## src/rtl/countdown_run_if.sv

```systemverilog
// Control and display bundle between the time-setter stage and the countdown core.
// The setter drives run/preset/edit inputs; the core returns display and status.
interface countdown_run_if;
   logic        go;
   logic [31:0] set_val;
   logic [3:0]  edit_state;
   logic [31:0] disp;
   logic        running;
   logic        done;
   logic        alarm;

   modport master (
      output go, set_val, edit_state,
      input  disp, running, done, alarm
   );

   modport slave (
      input  go, set_val, edit_state,
      output disp, running, done, alarm
   );
endinterface

```

## src/rtl/countdown_run.sv

```systemverilog
// HH:MM:SS BCD countdown with pause, one-cycle expiry pulse and a timed alarm.
// The value is held as six BCD nibbles; separator nibbles exist only on the display bus.
module countdown_run #(
   parameter int unsigned TICK_DIV  = 100000000,
   parameter int unsigned ALARM_SEC = 10
) (
   input logic            clk,
   input logic            rst_n,
   countdown_run_if.slave bus
);
   // state | meaning
   // IDLE  | value follows clamped preset, waiting for a go rising edge
   // RUN   | prescaler counting, one-second decrements on wrap
   // PAUSE | value and prescaler frozen, waiting for go or an edit request
   // DONE  | expired, shows 00:00:00, alarm timed by prescaler ticks
   typedef enum logic [1:0] {IDLE, RUN, PAUSE, DONE} state_t;

   localparam int unsigned   PW         = (TICK_DIV > 2) ? $clog2(TICK_DIV) : 1;
   localparam int unsigned   AW         = (ALARM_SEC > 1) ? $clog2(ALARM_SEC + 1) : 1;
   localparam logic [PW-1:0] PRESC_LAST = PW'(TICK_DIV - 1);
   localparam logic          ALARM_EN   = (ALARM_SEC != 0);

   function automatic logic [3:0] clamp_digit(input logic [3:0] d, input logic [3:0] max);
      return (d > max) ? max : d;
   endfunction

   function automatic logic [23:0] clamp_preset(input logic [23:0] v);
      return {clamp_digit(v[23:20], 4'd9), clamp_digit(v[19:16], 4'd9),
              clamp_digit(v[15:12], 4'd5), clamp_digit(v[11:8],  4'd9),
              clamp_digit(v[7:4],   4'd5), clamp_digit(v[3:0],   4'd9)};
   endfunction

   // Digit 0 is sec_1; tens of seconds and tens of minutes wrap to 5, the rest to 9.
   // A zero value is left untouched so hours never wrap below 00:00:00.
   function automatic logic [23:0] dec_one_sec(input logic [23:0] v);
      logic [23:0] r;
      logic        borrow;
      r      = v;
      borrow = 1'b1;
      for (int i = 0; i < 6; i++) begin
         if (borrow) begin
            if (r[i*4 +: 4] != 4'd0) begin
               r[i*4 +: 4] = r[i*4 +: 4] - 4'd1;
               borrow      = 1'b0;
            end else begin
               r[i*4 +: 4] = (i == 1 || i == 3) ? 4'd5 : 4'd9;
            end
         end
      end
      return (v == 24'd0) ? 24'd0 : r;
   endfunction

   state_t        state_q, state_d;
   logic [23:0]   value_q, value_d;
   logic [PW-1:0] presc_q, presc_d;
   logic [AW-1:0] alm_cnt_q, alm_cnt_d;
   logic          alarm_q, alarm_d;
   logic          done_q, done_d;
   logic          go_q;
   logic          armed_q;

   logic [23:0]   preset_raw;
   logic [23:0]   preset_c;
   logic [23:0]   value_dec;
   logic [PW-1:0] presc_inc;
   logic          tick;
   logic          go_rise;
   logic          go_fall;
   logic          alarm_last;

   assign preset_raw = {bus.set_val[31:24], bus.set_val[19:12], bus.set_val[7:0]};
   assign preset_c   = clamp_preset(preset_raw);
   assign value_dec  = dec_one_sec(value_q);
   assign tick       = (presc_q == PRESC_LAST);
   assign presc_inc  = tick ? '0 : presc_q + PW'(1);
   // armed_q masks the first cycle after reset so a go already high is not an edge
   assign go_rise    = bus.go & ~go_q & armed_q;
   assign go_fall    = ~bus.go & go_q;
   assign alarm_last = ((32'(alm_cnt_q) + 32'd1) >= ALARM_SEC);

   always_comb begin
      state_d   = state_q;
      value_d   = value_q;
      presc_d   = presc_q;
      alm_cnt_d = alm_cnt_q;
      alarm_d   = alarm_q;
      done_d    = 1'b0;
      case (state_q)
         IDLE: begin
            value_d = preset_c;
            presc_d = '0;
            if (go_rise) begin
               if (preset_c != 24'd0) begin
                  state_d = RUN;
               end else begin
                  state_d   = DONE;
                  done_d    = 1'b1;
                  alarm_d   = ALARM_EN;
                  alm_cnt_d = '0;
               end
            end
         end
         RUN: begin
            presc_d = presc_inc;
            if (tick) begin
               value_d = value_dec;
               if (value_dec == 24'd0) begin
                  state_d   = DONE;
                  done_d    = 1'b1;
                  alarm_d   = ALARM_EN;
                  alm_cnt_d = '0;
                  presc_d   = '0;
               end else if (!bus.go) begin
                  state_d = PAUSE;
               end
            end else if (!bus.go) begin
               state_d = PAUSE;
            end
         end
         PAUSE: begin
            if (bus.go) begin
               state_d = RUN;
            end else if (bus.edit_state != 4'd0) begin
               state_d = IDLE;
               presc_d = '0;
            end
         end
         DONE: begin
            value_d = '0;
            presc_d = presc_inc;
            if (go_fall) begin
               state_d   = IDLE;
               alarm_d   = 1'b0;
               alm_cnt_d = '0;
               presc_d   = '0;
            end else if (tick && alarm_q) begin
               alm_cnt_d = alm_cnt_q + AW'(1);
               if (alarm_last) begin
                  alarm_d = 1'b0;
               end
            end
         end
         default: begin
            state_d = IDLE;
            presc_d = '0;
         end
      endcase
   end

   always_ff @(posedge clk or negedge rst_n) begin
      if (!rst_n) begin
         state_q   <= IDLE;
         value_q   <= '0;
         presc_q   <= '0;
         alm_cnt_q <= '0;
         alarm_q   <= 1'b0;
         done_q    <= 1'b0;
         go_q      <= 1'b0;
         armed_q   <= 1'b0;
      end else begin
         state_q   <= state_d;
         value_q   <= value_d;
         presc_q   <= presc_d;
         alm_cnt_q <= alm_cnt_d;
         alarm_q   <= alarm_d;
         done_q    <= done_d;
         go_q      <= bus.go;
         armed_q   <= 1'b1;
      end
   end

   assign bus.disp    = {value_q[23:16], 4'hf, value_q[15:8], 4'hf, value_q[7:0]};
   assign bus.running = (state_q == RUN);
   assign bus.done    = done_q;
   assign bus.alarm   = alarm_q;

endmodule
```

## src/flat_wrapper.sv

```systemverilog
// flat-port wrapper written by rule: the top's interface ports become plain ports
module countdown_run_flat 
#(
   parameter int unsigned TICK_DIV  = 100000000,
   parameter int unsigned ALARM_SEC = 10
)
  (clk, rst_n, bus_go, bus_set_val, bus_edit_state, bus_disp, bus_running, bus_done, bus_alarm);
  countdown_run_if bus_i ();
  input logic clk;
  input logic rst_n;
  input wire logic [$bits(bus_i.go)-1:0] bus_go;
  input wire logic [$bits(bus_i.set_val)-1:0] bus_set_val;
  input wire logic [$bits(bus_i.edit_state)-1:0] bus_edit_state;
  output wire logic [$bits(bus_i.disp)-1:0] bus_disp;
  output wire logic [$bits(bus_i.running)-1:0] bus_running;
  output wire logic [$bits(bus_i.done)-1:0] bus_done;
  output wire logic [$bits(bus_i.alarm)-1:0] bus_alarm;
  assign bus_i.go = bus_go;
  assign bus_i.set_val = bus_set_val;
  assign bus_i.edit_state = bus_edit_state;
  assign bus_disp = bus_i.disp;
  assign bus_running = bus_i.running;
  assign bus_done = bus_i.done;
  assign bus_alarm = bus_i.alarm;
  countdown_run #(.TICK_DIV(TICK_DIV), .ALARM_SEC(ALARM_SEC)) u_core (.clk(clk), .rst_n(rst_n), .bus(bus_i));
endmodule
```

## config.mk

```make
export PLATFORM = asap7
export DESIGN_NAME = countdown_run_flat
export DESIGN_NICKNAME = d
export VERILOG_FILES = /design/src/rtl/countdown_run_if.sv /design/src/rtl/countdown_run.sv /design/src/flat_wrapper.sv
export SDC_FILE = /design/constraint.sdc
export NUM_CORES = 1
export LEC_CHECK = 0
export BUFFER_PORTS_ARGS = -buffer_cell BUFx2_ASAP7_75t_R
export CAP_MARGIN = 20
export CORE_ASPECT_RATIO = 0.7
export CORE_UTILIZATION = 29
export CORNER = TC
export DETAILED_ROUTE_END_ITERATION = 12
export MAX_ROUTING_LAYER = M5
export PLACE_DENSITY = 0.51
export SYNTH_ARGS = -nofsm -noshare
export SYNTH_HDL_FRONTEND = slang
export SYNTH_SLANG_ARGS = --single-unit
```

## constraint.sdc

```tcl
# times in ps, capacitances in fF
create_clock -name clk -period 520 [get_ports clk]
set_clock_uncertainty 5 [all_clocks]
set_input_delay 52 -clock clk [delete_from_list [all_inputs] [get_ports clk]]
set_output_delay 52 -clock clk [all_outputs]
set_load 3 [all_outputs]
```

==> results.txt <==
The run finished with clean final reports. Sequential cells account for 26.1% of the total power. Detailed routing inserted a total of 4870 vias. The critical path buffer and inverter count came out at 0. For this run, the detailed router's first-pass iteration total came to 4. The highest-delay cell along the critical path is DFFASRHQNx1_ASAP7_75t_R. The biggest area consumer among synthesized cells is DFFASRHQNx1_ASAP7_75t_R. Routability-driven placement finished with a final weighted congestion of 0.613. The number of clock buffers added by TritonCTS is 9. The transition time at the pin with the least slew margin is 163 ps.

After layout, the minimum clock period comes to 450 ps. Global routing used 8.81% of the available tracks. The worst hold path passes through 2 cells. Setup repair after global routing left no endpoint under its margin. The initial detailed-routing violation count is 119. After synthesis, the cell types taking the most area are DFFASRHQNx1_ASAP7_75t_R (38%), AND3x1_ASAP7_75t_R (6.0%), NAND2x1_ASAP7_75t_R (5.7%).

The total power consumption of the routed design is 0.778 mW. The final total negative setup slack came out at 0 ps. Max-cap violations in this run came to 0. The combined area of all synthesized cells is 60.2 um2. The maximum number of pins on one net before global-route repair came out at 41. The area used by multi-input combinational logic is 32.9 um2. The endpoint arrival time on the critical path is 491 ps. The final max-slew violation count is 0. Once the clock tree was built, the setup fixing pass inserted 0 buffers.

The number of global-route vias before repair is 4378. The clock latency reported for the late side of the worst-skew pair came out at 63 ps. The leakage power figure came out at 46.7 nW. The worst reg2reg path depth came out at 8. The count of clock tree sinks is 61.

The wire-length estimate of the detail-placed layout is 1100 um. The overall routed net length is 1470 um. The type of the most critical hold path is in -> reg.

Cell internal power was estimated by the tool at 0.417 mW. The largest driver fanout on the critical path came out at 10. The ratio of cells with drive above 1 in the final layout is 28.9%. The highest ir drop seen on vdd came out at 2.41 mV. On the critical path the largest part of the delay comes from simple AND/OR/NAND/NOR gates.

The height of the chip is 14.1 um. For this run, the number of Yosys warnings is 1. The final net count is 618. Measured against its own limit, the worst slew margin works out to 49.1%. The repair_antennas step left the layout with diodes totalling 0. The worst min-delay path endpoint is u_core.go_q. The library cell used most frequently in the layout, excluding fill and tap cells, is TIEHIx1_ASAP7_75t_R. The average cell area after synthesis came out at 0.131 um2.

The count of cell types in the netlist came out at 37. The share of the synthesized area in the top cell type is 38.4%. Once placement completed, the tool counted placed cells totaling 654.

Leaving out fill and tap cells, the most frequent cells in the layout are TIEHIx1_ASAP7_75t_R (70), DFFASRHQNx1_ASAP7_75t_R (61), BUFx2_ASAP7_75t_R (60). The number of endpoints failing setup at the final stage came out at 0. The number of endpoints with negative hold slack in the final report is 0. The startpoint type of the worst setup path is a flop. The floorplan die area is 270 um2. The number of cells in the finished layout apart from fillers came out at 672.

The synthesized instance count came out at 461. In the synthesized netlist the async set-or-reset flop fraction comes to 100%. Buffers placed on the I/O ports in this run total 57. The wire length per cell after detailed routing came out at 2.18 um. The critical path endpoint category is a flop. The area after detailed placement came out at 68.5 um2. The die is 19.2 um wide.

The total number of placement rows came out at 44. The power share of the clock group is 14.8%. In this run the critical register-to-register path is launched from u_core.value_q[0]. The initial standard-cell utilization of the core came out at 29.5%. The remaining routing DRC violations came out at 0.

TritonCTS built the clock tree. The total overflow left after global routing is 0. In the routed layout, each cell is associated on average with a via count of 7.25. The storage element area came out at 23.1 um2. The number of gates resized after CTS was 0. In this run the power spent charging and discharging nets is 0.361 mW.

During I/O placement, the number of pins put on the boundary was 74. The number of filler instances in the final layout came out at 1021. In this run the deepest clock path goes through 2 buffers. Among all flip-flop cells after synthesis, the most frequent one is DFFASRHQNx1_ASAP7_75t_R.

The power share of the combinational group is 59.1%. In this run the critical register-to-register path is captured at u_core.state_q[1]. In the finished design, the share of the clock period the worst path needs comes to 86.6%.

The post-placement worst setup slack came out at 75.1 ps. The clock-pin slew on the worst setup and hold paths came out at 22 ps. CTS built an H-tree with a depth of 3. The upper clock frequency limit came out at 2220 MHz.

For this run, the slowest stage of the critical path takes 81 ps. Walking the worst path, the cells encountered are AND5x1 > AND4x1 > AO21x1 > AND5x1 > AND5x1 > AND4x1 > OR2x2 > AO21x1. Among the stages of the critical path, the cell type that occurs most often is AND5x1_ASAP7_75t_R. STA puts the critical path data required time at 561 ps. In the post-route analysis, the smallest setup slack over all paths is 69.9 ps. The origin of the worst min-delay path is bus_go. The post-route cell area came out at 70.5 um2. The post-synthesis sequential area ratio came out at 38.4%. The hold buffer count at CTS came out at 2. The synthesized flop and latch total is 61. The first-pass GRT wire length is 2290 um. The core footprint came out at 204 um2. The layout overhead on the synthesized area is 17.1%. The number of routed nets with antenna violations came out at 0.

The cell sitting at the root of the clock tree is a BUFx4_ASAP7_75t_R. In this run the power density over the cells is 11000 nW/um2. The slack of the worst reg-to-reg path came out at 70 ps. The switching share of power is 46.3%. The startpoint-to-endpoint class of the critical path is reg -> reg.
worst reg2reg max path, stage delays in order, from the launching register on:
cell and delay (ps):
DFFASRHQNx1_ASAP7_75t_R 81, AND5x1_ASAP7_75t_R 62, AND4x1_ASAP7_75t_R 73, AO21x1_ASAP7_75t_R 40
AND5x1_ASAP7_75t_R 44, AND5x1_ASAP7_75t_R 40, AND4x1_ASAP7_75t_R 44, OR2x2_ASAP7_75t_R 27
AO21x1_ASAP7_75t_R 18
layout make-up:
type / instances / area share [%]
clock inverters: 2 / 0.227
well taps: 88 / 3.64
flip-flops and latches: 61 / 32.8
clock buffers: 14 / 2.44
inverters: 53 / 3.31
tie cells: 70 / 4.34
multi-input cells: 321 / 46.7
repair buffers: 63 / 6.60
sequential cells by signal, indices dropped and copies added (netlist names):
signal	cells
u_core.presc_q	27
u_core.state_q	2
u_core.value_q	24
u_core.bus.done	1
u_core.armed_q	1
u_core.go_q	1
u_core.bus.alarm	1
u_core.alm_cnt_q	4
layer usage:
layer  vias up  GRT usage (%)  routed length [um]
M3         289           11.7                 627
M5           0           1.80                  53
M1        1793              -                   -
M4          57           2.13                 122
M6           0              -                   0
M7           -              -                   0
M2        2731           17.6                 665
kinds of logic after synthesis:
logic type,after synthesis,synth area share [%]
AO/OA/AOI/OAI,109,20.3
XOR/XNOR,12,3.22
buffers and inverters,78,6.92
flip-flops,61,38.4
other,1,0.0726
AND/OR/NAND/NOR,200,31.1
power by group through the flow:
stage                     combinational (mW)  sequential [mW]  clock, mW
after floorplan                        0.386            0.197          0
after global placement                 0.459            0.204          0
after detailed placement               0.458            0.205          0
after CTS                              0.460            0.202      0.117
after global routing                   0.484            0.206      0.122
final                                  0.460            0.203      0.115
through the flow:
step,hold slack (ps),util (%)
global placement,55.8,33.6
floorplan,25.8,-
global route,3.90,34.6
finish,8.12,34.6
CTS,6.69,34.6
detailed placement,56.7,33.6
cells in the mapped netlist (2+ instances only):
cell type	count
AND2x2_ASAP7_75t_R	14
AND2x4_ASAP7_75t_R	2
AND3x1_ASAP7_75t_R	41
AND4x1_ASAP7_75t_R	16
AND5x1_ASAP7_75t_R	8
AO211x2_ASAP7_75t_R	2
AO21x1_ASAP7_75t_R	27
AO221x1_ASAP7_75t_R	4
AO22x1_ASAP7_75t_R	5
AO32x1_ASAP7_75t_R	11
AOI21x1_ASAP7_75t_R	8
BUFx2_ASAP7_75t_R	24
DFFASRHQNx1_ASAP7_75t_R	61
INVx1_ASAP7_75t_R	52
NAND2x1_ASAP7_75t_R	39
NAND3x1_ASAP7_75t_R	5
NOR2x1_ASAP7_75t_R	15
OA211x2_ASAP7_75t_R	10
OA21x2_ASAP7_75t_R	23
OAI21x1_ASAP7_75t_R	13
OAI22x1_ASAP7_75t_R	2
OR2x2_ASAP7_75t_R	22
OR3x1_ASAP7_75t_R	22
OR4x1_ASAP7_75t_R	11
OR4x2_ASAP7_75t_R	2
OR5x1_ASAP7_75t_R	2
XNOR2x2_ASAP7_75t_R	7
XOR2x2_ASAP7_75t_R	4
how the worst max path moves through the flow:
stage / from / endpoint / slack [ps] / depth (start not counted)
2_1_floorplan: u_core.presc_q[1] / u_core.presc_q[22] / 108 / 7
3_3_place_gp: bus_edit_state[1] / u_core.presc_q[22] / 77 / 9
3_5_place_dp: bus_edit_state[1] / u_core.presc_q[22] / 75 / 9
4_1_cts: u_core.value_q[0] / u_core.state_q[1] / 75 / 8
5_1_grt: u_core.value_q[0] / u_core.state_q[1] / 60 / 8
6_report: u_core.value_q[0] / u_core.state_q[1] / 70 / 8
(Power assumes the default switching activity.)
